==> src/rtl/clock_display_scan.sv <==
`timescale 1ns/1ps
// clock_display_scan
//
// Purpose: multiplexes the alarm clock's BCD time onto a 4-digit
// common-anode 7-segment display. One digit is lit at a time. Each digit
// slot starts with a short all-anodes-off gap so the previous digit's
// segments never show under the next anode. The hour/minute separator
// (dp on the hour-units digit) blinks with seconds[0]. The five data
// inputs are sampled once per frame, so a digit never changes part way
// through a frame.
//
// Ports:
//   clock       in   1  system clock
//   reset_n     in   1  asynchronous active-low reset
//   hour_in1    in   2  hour tens digit (0-2)
//   hour_in0    in   4  hour units digit (0-9)
//   minute_in1  in   4  minute tens digit (0-5)
//   minute_in0  in   4  minute units digit (0-9)
//   seconds     in   6  binary seconds (0-59); only the LSB is displayed
//   alarm       in   1  alarm active (level)
//   an          out  4  anode enables, active-low; an[3]=hour tens .. an[0]=minute units
//   seg         out  7  segments {g,f,e,d,c,b,a}, active-low
//   dp          out  1  decimal point, active-low
//
// Build option: define ALARM_FLASH_EN to flash the whole display while
// alarm is high. Without it the alarm port is present but ignored.

module clock_display_scan #(
  parameter int CLK_HZ    = 100000000,
  parameter int SCAN_HZ   = 1000,
  parameter int GHOST_CYC = 16,
  parameter int BLINK_HZ  = 2
) (
  input  logic       clock,
  input  logic       reset_n,
  input  logic [1:0] hour_in1,
  input  logic [3:0] hour_in0,
  input  logic [3:0] minute_in1,
  input  logic [3:0] minute_in0,
  input  logic [5:0] seconds,
  input  logic       alarm,
  output logic [3:0] an,
  output logic [6:0] seg,
  output logic       dp
);

  localparam int SCAN_DIV = CLK_HZ / SCAN_HZ;
  localparam int DW       = (SCAN_DIV > 1) ? $clog2(SCAN_DIV) : 1;
  localparam logic [DW-1:0] DWELL_LAST = DW'(SCAN_DIV - 1);
  localparam logic [DW-1:0] GHOST_LIM  = DW'(GHOST_CYC);

  // Digit slot being scanned; the encoding equals the anode bit position.
  typedef enum logic [1:0] {
    DIG_MIN0  = 2'd0,
    DIG_MIN1  = 2'd1,
    DIG_HOUR0 = 2'd2,
    DIG_HOUR1 = 2'd3
  } digit_e;

  logic [DW-1:0] dwell_q, dwell_d;
  digit_e        idx_q, idx_d;

  logic [1:0] hour1_sh_q, hour1_sh_d;
  logic [3:0] hour0_sh_q, hour0_sh_d;
  logic [3:0] min1_sh_q, min1_sh_d;
  logic [3:0] min0_sh_q, min0_sh_d;
  logic       sec0_sh_q, sec0_sh_d;

  logic [3:0] an_q, an_d;
  logic [6:0] seg_q, seg_d;
  logic       dp_q, dp_d;

  logic [3:0] digit_val;
  logic       flash_off;

  // Active-low segment patterns; anything above 9 shows a dash so a bad
  // BCD value from the clock core is visible rather than silently wrong.
  function automatic logic [6:0] seg_decode(input logic [3:0] v);
    logic [6:0] s;
    case (v)
      4'd0:    s = 7'h40;
      4'd1:    s = 7'h79;
      4'd2:    s = 7'h24;
      4'd3:    s = 7'h30;
      4'd4:    s = 7'h19;
      4'd5:    s = 7'h12;
      4'd6:    s = 7'h02;
      4'd7:    s = 7'h78;
      4'd8:    s = 7'h00;
      4'd9:    s = 7'h10;
      default: s = 7'h3F;
    endcase
    return s;
  endfunction

`ifdef ALARM_FLASH_EN
  localparam int BLINK_DIV = CLK_HZ / (2 * BLINK_HZ);
  localparam int BW        = (BLINK_DIV > 1) ? $clog2(BLINK_DIV) : 1;
  localparam logic [BW-1:0] BLINK_LAST = BW'(BLINK_DIV - 1);

  logic [BW-1:0] blink_cnt_q, blink_cnt_d;
  logic          phase_on_q, phase_on_d;
  logic          alarm_prev_q, alarm_prev_d;

  // Flash phase timer. A fresh alarm always starts in the visible phase;
  // with the alarm idle the timer is parked so the next alarm starts clean.
  always_comb begin
    blink_cnt_d  = blink_cnt_q;
    phase_on_d   = phase_on_q;
    alarm_prev_d = alarm;
    if (!alarm || !alarm_prev_q) begin
      blink_cnt_d = '0;
      phase_on_d  = 1'b1;
    end else if (blink_cnt_q == BLINK_LAST) begin
      blink_cnt_d = '0;
      phase_on_d  = ~phase_on_q;
    end else begin
      blink_cnt_d = blink_cnt_q + BW'(1);
    end
  end

  always_ff @(posedge clock or negedge reset_n) begin
    if (!reset_n) begin
      blink_cnt_q  <= '0;
      phase_on_q   <= 1'b1;
      alarm_prev_q <= 1'b0;
    end else begin
      blink_cnt_q  <= blink_cnt_d;
      phase_on_q   <= phase_on_d;
      alarm_prev_q <= alarm_prev_d;
    end
  end

  // Gated by the live alarm level so dropping the alarm restores the
  // display on the very next registered output.
  assign flash_off = alarm & ~phase_on_q;
`else
  assign flash_off = 1'b0;
`endif

  // Dwell counter, digit index and frame shadow. The shadow loads only on
  // the 3->0 index wrap so every frame shows one consistent time.
  always_comb begin
    dwell_d    = dwell_q + DW'(1);
    idx_d      = idx_q;
    hour1_sh_d = hour1_sh_q;
    hour0_sh_d = hour0_sh_q;
    min1_sh_d  = min1_sh_q;
    min0_sh_d  = min0_sh_q;
    sec0_sh_d  = sec0_sh_q;
    if (dwell_q == DWELL_LAST) begin
      dwell_d = '0;
      case (idx_q)
        DIG_MIN0:  idx_d = DIG_MIN1;
        DIG_MIN1:  idx_d = DIG_HOUR0;
        DIG_HOUR0: idx_d = DIG_HOUR1;
        default:   idx_d = DIG_MIN0;
      endcase
      if (idx_q == DIG_HOUR1) begin
        hour1_sh_d = hour1_in_cap();
        hour0_sh_d = hour0_in_cap();
        min1_sh_d  = minute_in1;
        min0_sh_d  = minute_in0;
        sec0_sh_d  = seconds[0];
      end
    end
  end

  function automatic logic [1:0] hour1_in_cap();
    return hour_in1;
  endfunction

  function automatic logic [3:0] hour0_in_cap();
    return hour_in0;
  endfunction

  // Next registered display value. seg/dp switch to the new digit at the
  // start of the slot; only the anodes are held off during the ghost gap.
  always_comb begin
    case (idx_q)
      DIG_MIN0:  digit_val = min0_sh_q;
      DIG_MIN1:  digit_val = min1_sh_q;
      DIG_HOUR0: digit_val = hour0_sh_q;
      default:   digit_val = {2'b00, hour1_sh_q};
    endcase
    seg_d = seg_decode(digit_val);
    an_d  = 4'b1111;
    dp_d  = 1'b1;
    if (idx_q == DIG_HOUR0 && !sec0_sh_q) begin
      dp_d = 1'b0;
    end
    if (dwell_q >= GHOST_LIM) begin
      an_d = ~(4'b0001 << idx_q);
    end
    if (idx_q == DIG_HOUR1 && hour1_sh_q == 2'd0) begin
      an_d = 4'b1111;
    end
    if (flash_off) begin
      an_d = 4'b1111;
      dp_d = 1'b1;
    end
  end

  always_ff @(posedge clock or negedge reset_n) begin
    if (!reset_n) begin
      dwell_q    <= '0;
      idx_q      <= DIG_MIN0;
      hour1_sh_q <= '0;
      hour0_sh_q <= '0;
      min1_sh_q  <= '0;
      min0_sh_q  <= '0;
      sec0_sh_q  <= 1'b0;
      an_q       <= 4'b1111;
      seg_q      <= 7'h7F;
      dp_q       <= 1'b1;
    end else begin
      dwell_q    <= dwell_d;
      idx_q      <= idx_d;
      hour1_sh_q <= hour1_sh_d;
      hour0_sh_q <= hour0_sh_d;
      min1_sh_q  <= min1_sh_d;
      min0_sh_q  <= min0_sh_d;
      sec0_sh_q  <= sec0_sh_d;
      an_q       <= an_d;
      seg_q      <= seg_d;
      dp_q       <= dp_d;
    end
  end

  assign an  = an_q;
  assign seg = seg_q;
  assign dp  = dp_q;

endmodule

==> config.mk <==
export PLATFORM = ihp-sg13g2
export DESIGN_NAME = clock_display_scan
export DESIGN_NICKNAME = d
export VERILOG_FILES = /design/src/rtl/clock_display_scan.sv
export SDC_FILE = /design/constraint.sdc
export NUM_CORES = 1
export LEC_CHECK = 0
export BUFFER_PORTS_ARGS = -buffer_cell sg13g2_buf_2
export CAP_MARGIN = 0
export CORE_MARGIN = 20
export CORE_UTILIZATION = 45
export CTS_CLUSTER_DIAMETER = 120
export DETAILED_ROUTE_END_ITERATION = 7
export GPL_ROUTABILITY_DRIVEN = 0
export GPL_TIMING_DRIVEN = 0
export PLACE_DENSITY = 0.7
export SYNTH_ARGS = -nofsm -noshare
export SYNTH_HDL_FRONTEND = slang
export SYNTH_SLANG_ARGS = --single-unit
==> constraint.sdc <==
create_clock -name clock -period 1.4 [get_ports clock]
set_input_delay 0.28 -clock clock [delete_from_list [all_inputs] [get_ports clock]]
set_output_delay 0.28 -clock clock [all_outputs]
set_load 0.02 [all_outputs]
# After elaboration in Yosys (flattened, before gate mapping)
# Memories as Yosys holds them, arrays and structs flattened. A register that Yosys moved wholly into a read port is not among the register bits.
# Cells that the tools add are included.
[classes]
n_mux = 6
n_reduce_logical = 7
mul = 0
n_addsub = 1
n_eq_ne = 4
n_shift = 1
n_lt_le_gt_ge = 1
bitwise = 1
div_mod_pow = 0
[op_table]
columns = ["cell", "count"]
rows = [
  ["adder 17 x 1 -> 17 bit, second input constant", 1],
  ["== test 17 bit, second input constant", 1],
  ["greater-or-equal comparator 17 x 5 -> 1 bit, second input constant", 1],
  ["two-way mux 17 bit", 1],
  ["case mux 4 bit (3 select lines)", 1],
  ["two-way mux 4 bit", 2],
  ["case mux 2 bit (3 select lines)", 1],
  ["== test 2 bit, second input constant", 2],
  ["logical NOT 2 bit", 2],
  ["inverter 4 bit", 1],
  ["<< shifter 1 x 2 -> 4 bit, first input constant", 1],
  ["== test 2 x 1 -> 1 bit, second input constant", 1],
  ["logical AND 1 bit", 2],
  ["logical NOT 1 bit", 2],
  ["AND reduction 2 bit", 1],
  ["two-way mux 1 bit", 1],
]
[word_totals]
in_bits = 23
mem_count = 1
out_inout_bits = 12
wordCells = 31
regBits = 39
ram_bits = 0
latch_bits = 0
mem_bits_ro = 112
[mem_list]
columns = ["name", "words", "word_bits", "read_ports", "rd_clocked_by_memory_dff", "wr", "line_no", "text"]
rows = [
  ["(name not given)", 16, 7, 1, 1, 0, "80", "case (v)"],
]

# Logic depth before layout (Yosys ltp)
# Gate-level depths: netlist of run 1.
[logic_depth]
depth_word = 4
mapped_depth = 6
mapped_depth_nobuf = 4

# Least setup slack after synthesis of run 1
# No wires, ideal clock.
[synth_path]
kind = "register to register"
start = "register dwell_q[7]"
end = "register hour1_sh_q[1]"
path_slack_ns = 0.033
synth_period_minus_slack_ns = 1.367
required_time_ns = 1.278
n_path_buf = 1
arrival_ns = 1.245
setup_ns = 0.122
path_stages_with_launch = 6
cell_sequence = "dfrbpq_1 and4_1 nand4_1 nor4_2 buf_8 mux2_1"
[synth_via]
elab_chain_cells = 2
[synth_rtl]
columns = ["element", "line_no", "text"]
rows = [
  ["start, declared", "60", "logic [DW-1:0] dwell_q, dwell_d;"],
  ["start signal, assigned", "217", "dwell_q <= dwell_d;"],
  ["== test 17 bit", "151", "if (dwell_q == DWELL_LAST) begin"],
  ["AND reduction 2 bit (no source line)", "--", ""],
  ["end signal, assigned", "219", "hour1_sh_q <= hour1_sh_d;"],
  ["end, declared", "63", "logic [1:0] hour1_sh_q, hour1_sh_d;"],
]
# No other way between the ends.
# A chain may end at the register's enable or synchronous reset.

# Final worst setup path of run 1
[layout_path]
start = "register dwell_q[10]"
end = "register min1_sh_q[1]"
[layout_via]
elab_chain_cells = 2
[layout_rtl]
columns = ["element", "line_no", "text"]
rows = [
  ["== test 17 bit", "151", ""],
  ["AND reduction 2 bit (no source line)", "--", ""],
  ["end signal, assigned", "221", "min1_sh_q <= min1_sh_d;"],
  ["end, declared", "65", "logic [3:0] min1_sh_q, min1_sh_d;"],
]
# No other way between the ends.

==> results of run 1 <==
-- flip-flops by register name, indices dropped and copies added, names as in the netlist --
name and cells:
dwell_q 17, seg 7, an 4, hour0_sh_q 4, min0_sh_q 4, min1_sh_q 4
hour1_sh_q 2, idx_q 2, dp 1, sec0_sh_q 1
-- power by group through the flow --
| stage | Clock, mW | Sequential [mW] | Combinational (mW) |
|---|---|---|---|
| 2_1_floorplan | 0 | 1.75 | 0.0000182 |
| 3_3_place_gp | 0 | 1.75 | 0.0299 |
| 3_5_place_dp | 0 | 1.75 | 0.0365 |
| 4_1_cts | 0.520 | 1.73 | 0.0367 |
| 5_1_grt | 0.559 | 1.73 | 0.0393 |
| 6_report | 0.505 | 1.73 | 0.0356 |
-- timing repair --
item                                    4_1_cts  5_1_grt
cloned                                        0        0
hold endpoints to repair                      0        0
pin swaps                                     3        3
gates resized for setup                       4        6
endpoints found under the setup margin       15       18
setup buffers                                 3        1
-- per-layer routing --
layer	vias up	wire length [um]
Metal1	761	-
Metal5	-	0
Metal4	0	36
Metal3	8	2550
Metal2	611	2720
-- per-stage QoR --
stage	total power, mW	utilization (%)	area [um^2]	worst slack, ns	setup TNS, ns
after floorplan	1.75	-	3740	0.0334	0
after global placement	1.78	50.7	4000	-0.167	-1.91
after detailed placement	1.79	51.7	4080	-0.428	-4.11
after CTS	2.29	53.9	4250	0.0292	0
after global routing	2.33	54.3	4280	-0.00460	-0.00619
final	2.27	54.3	4280	0.0814	0
-- kinds of logic (layout without fill, tap and decap cells) --
group,count (synthesis),count (layout),synth area share (%)
AO/OA/AOI/OAI,12,12,3.19
AND/OR/NAND/NOR,59,59,15.1
multiplexers,20,20,11.0
flip-flops,46,46,60.2
XOR/XNOR,17,17,6.59
buffers and inverters,23,77,3.97
-- synthesized netlist by cell type --
library cell	n
dfrbpq_1	46
inv_1	19
xnor2_1	14
mux2_1	13
nand2_1	12
nor2_1	11
nand4_1	6
nor3_1	6
mux2_2	5
nand3_1	5
nor4_1	5
o21ai_1	5
a22oi_1	4
and4_1	4
buf_1	3
xor2_1	3
a21oi_1	2
and3_1	2
mux4_1	2
nor2b_1	2
a21o_1	1
and2_1	1
buf_8	1
nand2b_1	1
nand3b_1	1
nor4_2	1
or2_1	1
or4_1	1
-- worst max path at each step --
| stage | startpoint | end | slack [ns] |
|---|---|---|---|
| 2_1_floorplan | dwell_q[7]$_DFF_PN0_ | hour1_sh_q[1]$_DFFE_PN0P_ | 0.03 |
| 4_1_cts | idx_q[1]$_DFFE_PN0P_ | seg[3]$_DFF_PN1_ | 0.03 |
| 3_5_place_dp | dwell_q[0]$_DFF_PN0_ | min1_sh_q[1]$_DFFE_PN0P_ | -0.43 |
| 3_3_place_gp | dwell_q[7]$_DFF_PN0_ | hour0_sh_q[1]$_DFFE_PN0P_ | -0.17 |
| 5_1_grt | dwell_q[10]$_DFF_PN0_ | hour0_sh_q[1]$_DFFE_PN0P_ | -0.005 |
| 6_report | dwell_q[10]$_DFF_PN0_ | min1_sh_q[1]$_DFFE_PN0P_ | 0.08 |
-- layout make-up --
type / instances / area, um^2
Clock inverter: 2 / 10.9
Fill cell: 428 / 3610
Inverter: 19 / 105
Buffer: 4 / 45.4
Multi-Input combinational cell: 108 / 1360
Timing Repair Buffer: 43 / 374
Clock buffer: 9 / 131
Sequential cell: 46 / 2260
==> metrics, run 1 <==
Placed Instances=216; Metal2 Use GR=10.7%; Worst slew margin=87.2%; Worst Hold Launch=minute_in1[0]; Metal3 usage=7.31%; grt ovf=0; minimum clock period=1.32 ns; Non-Filler Instances=231; Worst Reg2Reg Path Length in Cells=6; WP buf/inv=2; Pint=1.99 mW; largest net degree at the start of global routing=9; initial antenna violation count=0; Vert. Die Dim=131 um; vias in the first global route=1379; worst skew pair latency=0.22 ns; Hold Buf Count CTS=0; most frequent cells in the layout=dfrbpq_1 (43), buf_2 (30), inv_1 (20), buf_1 (15), xnor2_1 (14); Worst-path clk slew=0.04 ns; pins over their fanout limit=0; Clock Skews=0.00426 ns; CP peak stage delay=0.25 ns; routed wire length per instance=23.0 um; Final HPWL DP=3990 um; Peak VDD IR=3.63 mV; syn avg cell area=21.2 um^2; final setup fails=0; IO Pins=35; hold crit path type=input pin to register; detailed-route wire length=5300 um; Req. time, crit path=1.51 ns; register area share after synthesis=60.2%; die area=0.0172 mm^2; via count=1380; FP Rows=23; htree depth=3; hold_ws=0.242 ns; CTS tree=done; DR iter-0 viols=64; Port Buffer Count=28; Comb pwr share=1.6%; GR Util Metal4=0%; DIE WIDTH=131 um; Mapped Area=0.00374 mm^2; clk buf depth=2; max-cap violations=0; part of the cycle the worst path needs=94.2%; Slew @ Worst Pin=0.320 ns; first drt pass iteration count=4; starting density of the core=47.5%; r2r startpoint=dwell_q[10]$_DFF_PN0_; Max Fanout on Critical Path=8; Worst EP arrival=1.43 ns; cells along the critical path=and4_1 > nand4_1 > nor4_2 > buf_8 > buf_4 > mux2_1; Core Area=0.00789 mm^2; WHS Path Cells=2; Overall Global Routing Usage=4.40%; first-pass GRT wire length=8410 um; post-synth cell types=28; clk sink count=46; FF+latch count, synth=46; switching share of power=12.6%; sequential power share=76.2%; Crit Path Category=register to register; Final ANT Viol Nets=0; synth top area cells=dfrbpq_1 (60%), mux2_1 (6.3%), xnor2_1 (5.4%), inv_1 (2.8%), mux2_2 (2.7%); area leader, netlist=dfrbpq_1; CP Depth=6; CP endpoint kind=register; Layout Nets=254; Post-Syn Instances=177; Fin. Hold Viols=0; synthesized net count=200; total CTS buffers=9; DR vias/cell=5.97; YS warnings=1; Pwr per Cell Area=531 mW/mm^2; # DRC=0; commonest non-fill, non-tap cell in the layout=dfrbpq_1; max-slew violations=0; layout overhead on the synthesized area=14.3%; tap cells=0; crit start category=register; Hold Path End=min1_sh_q[0]$_DFFE_PN0P_; P_sw=286 uW; R2R Setup Slk=0.08 ns; Leak Pwr=246 nW; CP delay by family, top=simple AND/OR/NAND/NOR gates; Ant. Diodes=0; slowest CP cell=dfrbpq_1; GR peak layer=Metal2; Synth top area share=60.2%; Max Freq=0.758 GHz; Reg-to-Reg End=min1_sh_q[1]$_DFFE_PN0P_; share of total power in the clock network=22.2%; share of cells above drive strength 1=22.9%; status=finished, final reports clean; clk root buf=buf_4
Power figures use the tool's default switching activity.
==> run 2: changes to the inputs <==
--- a/config.mk
+++ b/config.mk
@@ -8,12 +8,12 @@
 export BUFFER_PORTS_ARGS = -buffer_cell sg13g2_buf_2
 export CAP_MARGIN = 0
 export CORE_MARGIN = 20
-export CORE_UTILIZATION = 45
+export CORE_UTILIZATION = 50
 export CTS_CLUSTER_DIAMETER = 120
 export DETAILED_ROUTE_END_ITERATION = 7
 export GPL_ROUTABILITY_DRIVEN = 0
 export GPL_TIMING_DRIVEN = 0
-export PLACE_DENSITY = 0.7
+export PLACE_DENSITY = 0.77
 export SYNTH_ARGS = -nofsm -noshare
 export SYNTH_HDL_FRONTEND = slang
 export SYNTH_SLANG_ARGS = --single-unit
==> metrics, run 2 (synthesis results as in run 1) <==
htree depth=3 (unchanged); share of cells above drive strength 1=24.8% (+1.8 points); Worst Reg2Reg Path Length in Cells=8 (+2); Non-Filler Instances=234 (+1.3%); Clock Skews=0.00513 ns (+0.000864 ns); Comb pwr share=1.5% (about the same); Final Power=2.27 mW (about the same); starting density of the core=52.4% (+4.9 points); max-cap violations=0 (unchanged); Reg-to-Reg End=seg[3]$_DFF_PN1_; share of total power in the clock network=22.2% (about the same); die area=0.0160 mm^2 (-7.0%); DR vias/cell=5.81 (-2.7%); max-slew violations=0 (unchanged); area occupied by multi-input gates=0.00136 mm^2 (unchanged); first-pass GRT wire length=8760 um (+4.1%); pins over their fanout limit=0 (unchanged); clk sink count=46 (unchanged); Metal2 Wirelength=2920 um (+7.3%); switching share of power=12.5% (-0.056 points); crit start category=register; Req. time, crit path=1.50 ns (about the same); GR peak layer=Metal2; minimum clock period=1.31 ns (-0.0113 ns); Final ANT Viol Nets=0 (unchanged); R2R Setup Slk=0.09 ns (about the same); placed inst area=0.00407 mm^2 (-0.18%); first drt pass iteration count=4 (unchanged); CP endpoint kind=register; clk buf depth=2 (unchanged); total CTS buffers=9 (unchanged); unrepaired setup endpoints after global routing=no; Ant. Diodes=0 (unchanged); largest register by flop count=dwell_q; Final HPWL DP=3990 um (+0.15%); initial antenna violation count=0 (unchanged); Layout Nets=257 (+1.2%); r2r startpoint=idx_q[1]$_DFFE_PN0P_; Worst EP arrival=1.41 ns (-0.02 ns); Core Area=0.00715 mm^2 (-9.4%); register area=0.00226 mm^2 (+0.24%); Port Buffer Count=28 (unchanged); Crit Path Category=register to register; Setup crit end=seg[3]$_DFF_PN1_; Fin. Hold Viols=0 (unchanged); design area=0.00433 mm^2 (+1.1%); detailed-route wire length=5370 um (+1.2%); Fill cells=361 (-16%); FP Rows=22 (-4.3%); Leak Pwr=201 nW (-18%); commonest non-fill, non-tap cell in the layout=dfrbpq_1; Worst Setup SP=idx_q[1]$_DFFE_PN0P_; most frequent cells in the layout=dfrbpq_1 (40), buf_2 (31), inv_1 (20), buf_1 (16), xnor2_1 (14); wire length on Metal4=27 um (-25%); Max Fanout on Critical Path=8 (unchanged); grt ovf=0 (unchanged); tap cells=0 (unchanged); Peak VDD IR=7.09 mV (+95%); WL Metal3=2420 um (-4.9%); DR iter-0 viols=47 (-27%); Slew @ Worst Pin=0.342 ns (+0.0217 ns); routed wire length per instance=22.9 um (about the same); Metal3 usage=7.87% (+0.56 points); hold_ws=0.250 ns (+0.00811 ns); status=finished, final reports clean; max reg flops=17 (unchanged); vias in the first global route=1419 (+2.9%); GR Util Metal4=0% (unchanged); largest net degree at the start of global routing=9 (unchanged); # DRC=0 (unchanged); Worst slew margin=86.4% (-0.87 points); layout overhead on the synthesized area=15.6%; CTS tree=done; IO Pins=35 (unchanged); Hold Buf Count CTS=0 (unchanged); Metal2 Use GR=12.6% (+1.9 points); Placed Instances=215 (-0.46%); sequential power share=76.3% (about the same); clk root buf=buf_4; Pwr per Cell Area=525 mW/mm^2 (-1.1%); worst skew pair latency=0.22 ns (about the same); part of the cycle the worst path needs=93.4% (-0.81 points); Worst-path clk slew=0.05 ns (about the same); Max Freq=0.765 GHz (+0.86%); Overall Global Routing Usage=4.96% (+0.56 points); final setup fails=0 (unchanged); Vert. Die Dim=127 um (-3.6%); Pint=1.99 mW (about the same); hold crit path type=input pin to register; via count=1360 (-1.4%); DIE WIDTH=127 um (-3.6%); P_sw=284 uW (-0.51%)
## run 2: cell types whose count changed in the layout (fill, tap and decap cells not counted)
cell | before | now
dfrbpq_1 | 43 | 40
buf_2 | 30 | 31
buf_1 | 15 | 16
buf_8 | 1 | 2
dfrbpq_2 | 3 | 6
## run 2: area by class of cell
class / count / share of cell area, %
flip-flops and latches: 46 / 52.3
multi-input cells: 108 / 31.4
repair buffers: 46 / 9.56
clock buffers: 9 / 3.02
inverters: 19 / 2.43
plain buffers: 4 / 1.05
clock inverters: 2 / 0.252
## run 2: power groups by stage
stage | logic (mW) | clock network (mW) | registers, mW
6_report | 0.0349 | 0.504 | 1.73
5_1_grt | 0.0385 | 0.565 | 1.73
4_1_cts | 0.0360 | 0.515 | 1.73
3_5_place_dp | 0.0359 | 0 | 1.75
3_3_place_gp | 0.0294 | 0 | 1.75
2_1_floorplan | 0.0000182 | 0 | 1.75
## run 2: repair_timing
item                       CTS  global route
setup buffers                2             6
setup endpoints to repair   15            20
resized for setup            4            11
cloned                       0             0
pin swaps                    2             4
## run 2: per-layer routing
metal / share of wire, % / vias up
Metal1: - / 763
Metal2: 54 / 589
Metal3: 45 / 8
Metal4: 0.50 / 0
Metal5: 0 / -
## run 2: worst min-delay path by stage
stage	startpoint	to	slack [ns]	depth (start not counted)
2_1_floorplan	sec0_sh_q$_DFFE_PN0P_	dp$_DFF_PN1_	0.23	1
3_3_place_gp	sec0_sh_q$_DFFE_PN0P_	dp$_DFF_PN1_	0.24	1
3_5_place_dp	sec0_sh_q$_DFFE_PN0P_	dp$_DFF_PN1_	0.25	1
4_1_cts	minute_in1[1]	min1_sh_q[1]$_DFFE_PN0P_	0.24	2
5_1_grt	minute_in1[2]	min1_sh_q[2]$_DFFE_PN0P_	0.23	2
6_report	minute_in0[0]	min0_sh_q[0]$_DFFE_PN0P_	0.25	2
## run 2: stage by stage
step / TNS (ns) / setup slack (ns) / util [%]
floorplan: 0 / 0.0334 / -
global placement: -1.80 / -0.158 / 56.0
detailed placement: -3.74 / -0.405 / 57.0
CTS: 0 / 0.00881 / 59.3
global route: 0 / 0.0262 / 60.6
finish: 0 / 0.0927 / 60.6
## run 2: worst max-delay path, stage by stage, from the launching register on
cell	delay, ns
dfrbpq_1	0.18
buf_1	0.07
buf_2	0.15
mux2_1	0.20
a22oi_1	0.08
buf_1	0.10
buf_1	0.15
and4_1	0.20
nor4_1	0.05
==> run 3: changes to the inputs <==
--- a/config.mk
+++ b/config.mk
@@ -5,6 +5,7 @@
 export SDC_FILE = /design/constraint.sdc
 export NUM_CORES = 1
 export LEC_CHECK = 0
+export ABC_AREA = 1
 export BUFFER_PORTS_ARGS = -buffer_cell sg13g2_buf_2
 export CAP_MARGIN = 0
 export CORE_MARGIN = 20
==> metrics, run 3 <==
status=complete, but fails checks; failing checks=setup timing; DR vias/cell=5.75 (-0.98%); Vert. Die Dim=125 um (-0.92%); largest net degree at the start of global routing=9 (unchanged); share of total power in the clock network=21.4% (-0.8 points); Req. time, crit path=1.51 ns (about the same); ys flop type=dfrbpq_1; via count=1502 (+10%); Pwr per Cell Area=554 mW/mm^2 (+5.5%); tap cells=0 (unchanged); most frequent cells in the layout=dfrbpq_1 (43), inv_1 (33), buf_2 (32), buf_1 (27), nand2_1 (19); Worst-path clk slew=0.04 ns (about the same); syn avg cell area=19.1 um^2 (-9.8%); Metal2 Wirelength=3170 um (+8.4%); vias in the first global route=1538 (+8.4%); hold crit path type=input pin to async pin; largest register by flop count=dwell_q; Non-Filler Instances=261 (+12%); crit start category=register; # DRC=0 (unchanged); starting density of the core=54.0% (+1.6 points); Comb pwr share=4.0% (+2.5 points); WL Metal3=2620 um (+8.1%); register area share after synthesis=61.8% (+1.6 points); Peak VDD IR=7.70 mV (+8.6%); Hold Buf Count CTS=0 (unchanged); Final HPWL DP=3960 um (-0.77%); Reg-to-Reg End=dwell_q[16]$_DFF_PN0_; Worst EP arrival=1.70 ns (+0.29 ns); Overall Global Routing Usage=5.52% (+0.56 points); part of the cycle the worst path needs=113% (+20 points); die area=0.0157 mm^2 (-1.8%); FF+latch count, synth=46 (unchanged); Worst slew margin=85.1% (-1.3 points); Max Freq=0.629 GHz (-18%); clk root buf=buf_4; detailed-route wire length=5940 um (+11%); DIE WIDTH=125 um (-0.92%); clk sink count=46 (unchanged); PnR worst setup slack=-0.189 ns (-0.281 ns); Worst Reg2Reg Path Length in Cells=10 (+2); grt ovf=0 (unchanged); Core Area=0.00674 mm^2 (-5.6%); hold_ws=0.237 ns (-0.0130 ns); register area=0.00226 mm^2 (-0.24%); routed wire length per instance=22.7 um (-0.89%); Port Buffer Count=28 (unchanged); Pint=2.06 mW (+3.8%); top post-synthesis cells by count=dfrbpq_1 (46), inv_1 (33), nand2_1 (19); Final ANT Viol Nets=0 (unchanged); pre-CTS setup slack=-0.298 ns (+0.107 ns); Clock Skews=0.00332 ns (-0.00181 ns); first drt pass iteration count=4 (unchanged); switching share of power=13.9% (+1.4 points); count leader, synth=dfrbpq_1; Slew @ Worst Pin=0.375 ns (+0.0329 ns); wire length on Metal4=152 um (+460%); pins over their fanout limit=0 (unchanged); share of cells above drive strength 1=21.8% (-2.9 points); minimum clock period=1.59 ns (+0.281 ns); commonest non-fill, non-tap cell in the layout=dfrbpq_1; Fill cells=344 (-4.7%); Synth top area share=61.8% (+1.6 points); max reg flops=17 (unchanged); Ant. Diodes=0 (unchanged); area leader, netlist=dfrbpq_1; Fin. Hold Viols=0 (unchanged); layout overhead on the synthesized area=18.6%; synth top area cells=dfrbpq_1 (62%), mux2_1 (7.5%), inv_1 (4.9%), nand2_1 (3.8%), xnor2_1 (3.2%); total CTS buffers=9 (unchanged); clk buf depth=2 (unchanged); sequential power share=74.6% (-1.7 points); YS warnings=1 (unchanged); DR iter-0 viols=89 (+89%); P_sw=334 uW (+17%); FP Rows=21 (-4.5%); area occupied by multi-input gates=0.00121 mm^2 (-11%); worst skew pair latency=0.23 ns (about the same); r2r startpoint=dwell_q[1]$_DFF_PN0_; Mapped Area=0.00365 mm^2 (-2.7%); initial antenna violation count=0 (unchanged); Placed Instances=227 (+5.6%); post-synth cell types=25 (-11%); Layout Nets=284 (+11%); max-cap violations=0 (unchanged); htree depth=3 (unchanged); Leak Pwr=174 nW (-13%); CP endpoint kind=register; IO Pins=35 (unchanged); Post-Syn Instances=191 (+7.9%); final setup fails=13 (+13); first-pass GRT wire length=9460 um (+8.1%); synthesized net count=214 (+7.0%); Crit Path Category=register to register; CTS tree=done; Max Fanout on Critical Path=3 (-5); R2R Setup Slk=-0.19 ns (-0.28 ns); max-slew violations=0 (unchanged); unrepaired setup endpoints after global routing=yes
-- run 3: changes by cell type after synthesis, moves of 4 or more --
cell,change
a21oi_1,+6
nor2b_1,+4
xnor2_1,-6
nand2_1,+7
mux2_2,-5
inv_1,+14
-- run 3: metal layers --
metal | up-vias | track usage (%) | part of all wire, %
Metal2 | 669 | 14.5 | 53
Metal1 | 799 | - | -
Metal4 | 0 | 0 | 2.6
Metal3 | 34 | 8.38 | 44
Metal5 | - | 0 | 0
-- run 3: worst max-delay path by stage --
stage	startpoint	endpoint	slack [ns]	cells after the start
floorplan	dwell_q[0]$_DFF_PN0_	dwell_q[16]$_DFF_PN0_	-0.02	9
global placement	dwell_q[0]$_DFF_PN0_	dwell_q[16]$_DFF_PN0_	-0.22	9
detailed placement	dwell_q[0]$_DFF_PN0_	hour0_sh_q[1]$_DFFE_PN0P_	-0.30	9
CTS	dwell_q[0]$_DFF_PN0_	dwell_q[9]$_DFF_PN0_	-0.01	17
global route	dwell_q[0]$_DFF_PN0_	dwell_q[16]$_DFF_PN0_	-0.29	11
finish	dwell_q[1]$_DFF_PN0_	dwell_q[16]$_DFF_PN0_	-0.19	10
-- run 3: repair_timing --
action	in CTS	in global routing
setup buffers	22	8
setup endpoints to repair	15	17
gates resized for setup	9	6
pin swaps	4	5
-- run 3: logic make-up after synthesis --
family	Yosys count	share of synthesized area [%]
DFF	46	61.8
buffers and inverters	36	5.57
xor gates and xnor gates	10	3.98
AOI/OAI and AO/OA	15	3.93
muxes	15	7.47
and+or+nand+nor	69	17.2
-- run 3: worst max-delay path, stage by stage, from the launching register on --
cell and delay (ns):
dfrbpq_2 0.20, nand2_2 0.06, nor3_2 0.15, buf_1 0.10, nand4_1 0.15, nor3_2 0.15
nand4_1 0.21, nor3_2 0.15, nand3_1 0.15, nand2_1 0.06, nor2b_2 0.10
-- run 3: area by class of cell --
class	instances	area share [%]
plain buffers	3	0.755
clock buffers	9	3.02
clock inverters	2	0.252
inverters	33	4.24
multi-input cells	109	28.0
flip-flops and latches	46	52.2
repair buffers	59	11.5
-- run 3: per-stage QoR --
stage	util (%)	area, um^2	total power [mW]	TNS, ns
6_report	64.1	4320	2.40	-0.759
5_1_grt	64.1	4320	2.46	-2.23
4_1_cts	63.7	4290	2.41	-0.0288
3_5_place_dp	58.7	3960	1.90	-3.05
3_3_place_gp	57.8	3900	1.89	-1.80
2_1_floorplan	-	3650	1.85	-0.0210
-- run 3: power groups by stage --
| stage | Clock [mW] | Combinational, mW | Sequential (mW) |
|---|---|---|---|
| after floorplan | 0 | 0.0417 | 1.80 |
| after global placement | 0 | 0.0870 | 1.81 |
| after detailed placement | 0 | 0.0948 | 1.81 |
| after CTS | 0.522 | 0.0950 | 1.79 |
| after global routing | 0.571 | 0.105 | 1.79 |
| final | 0.513 | 0.0951 | 1.79 |
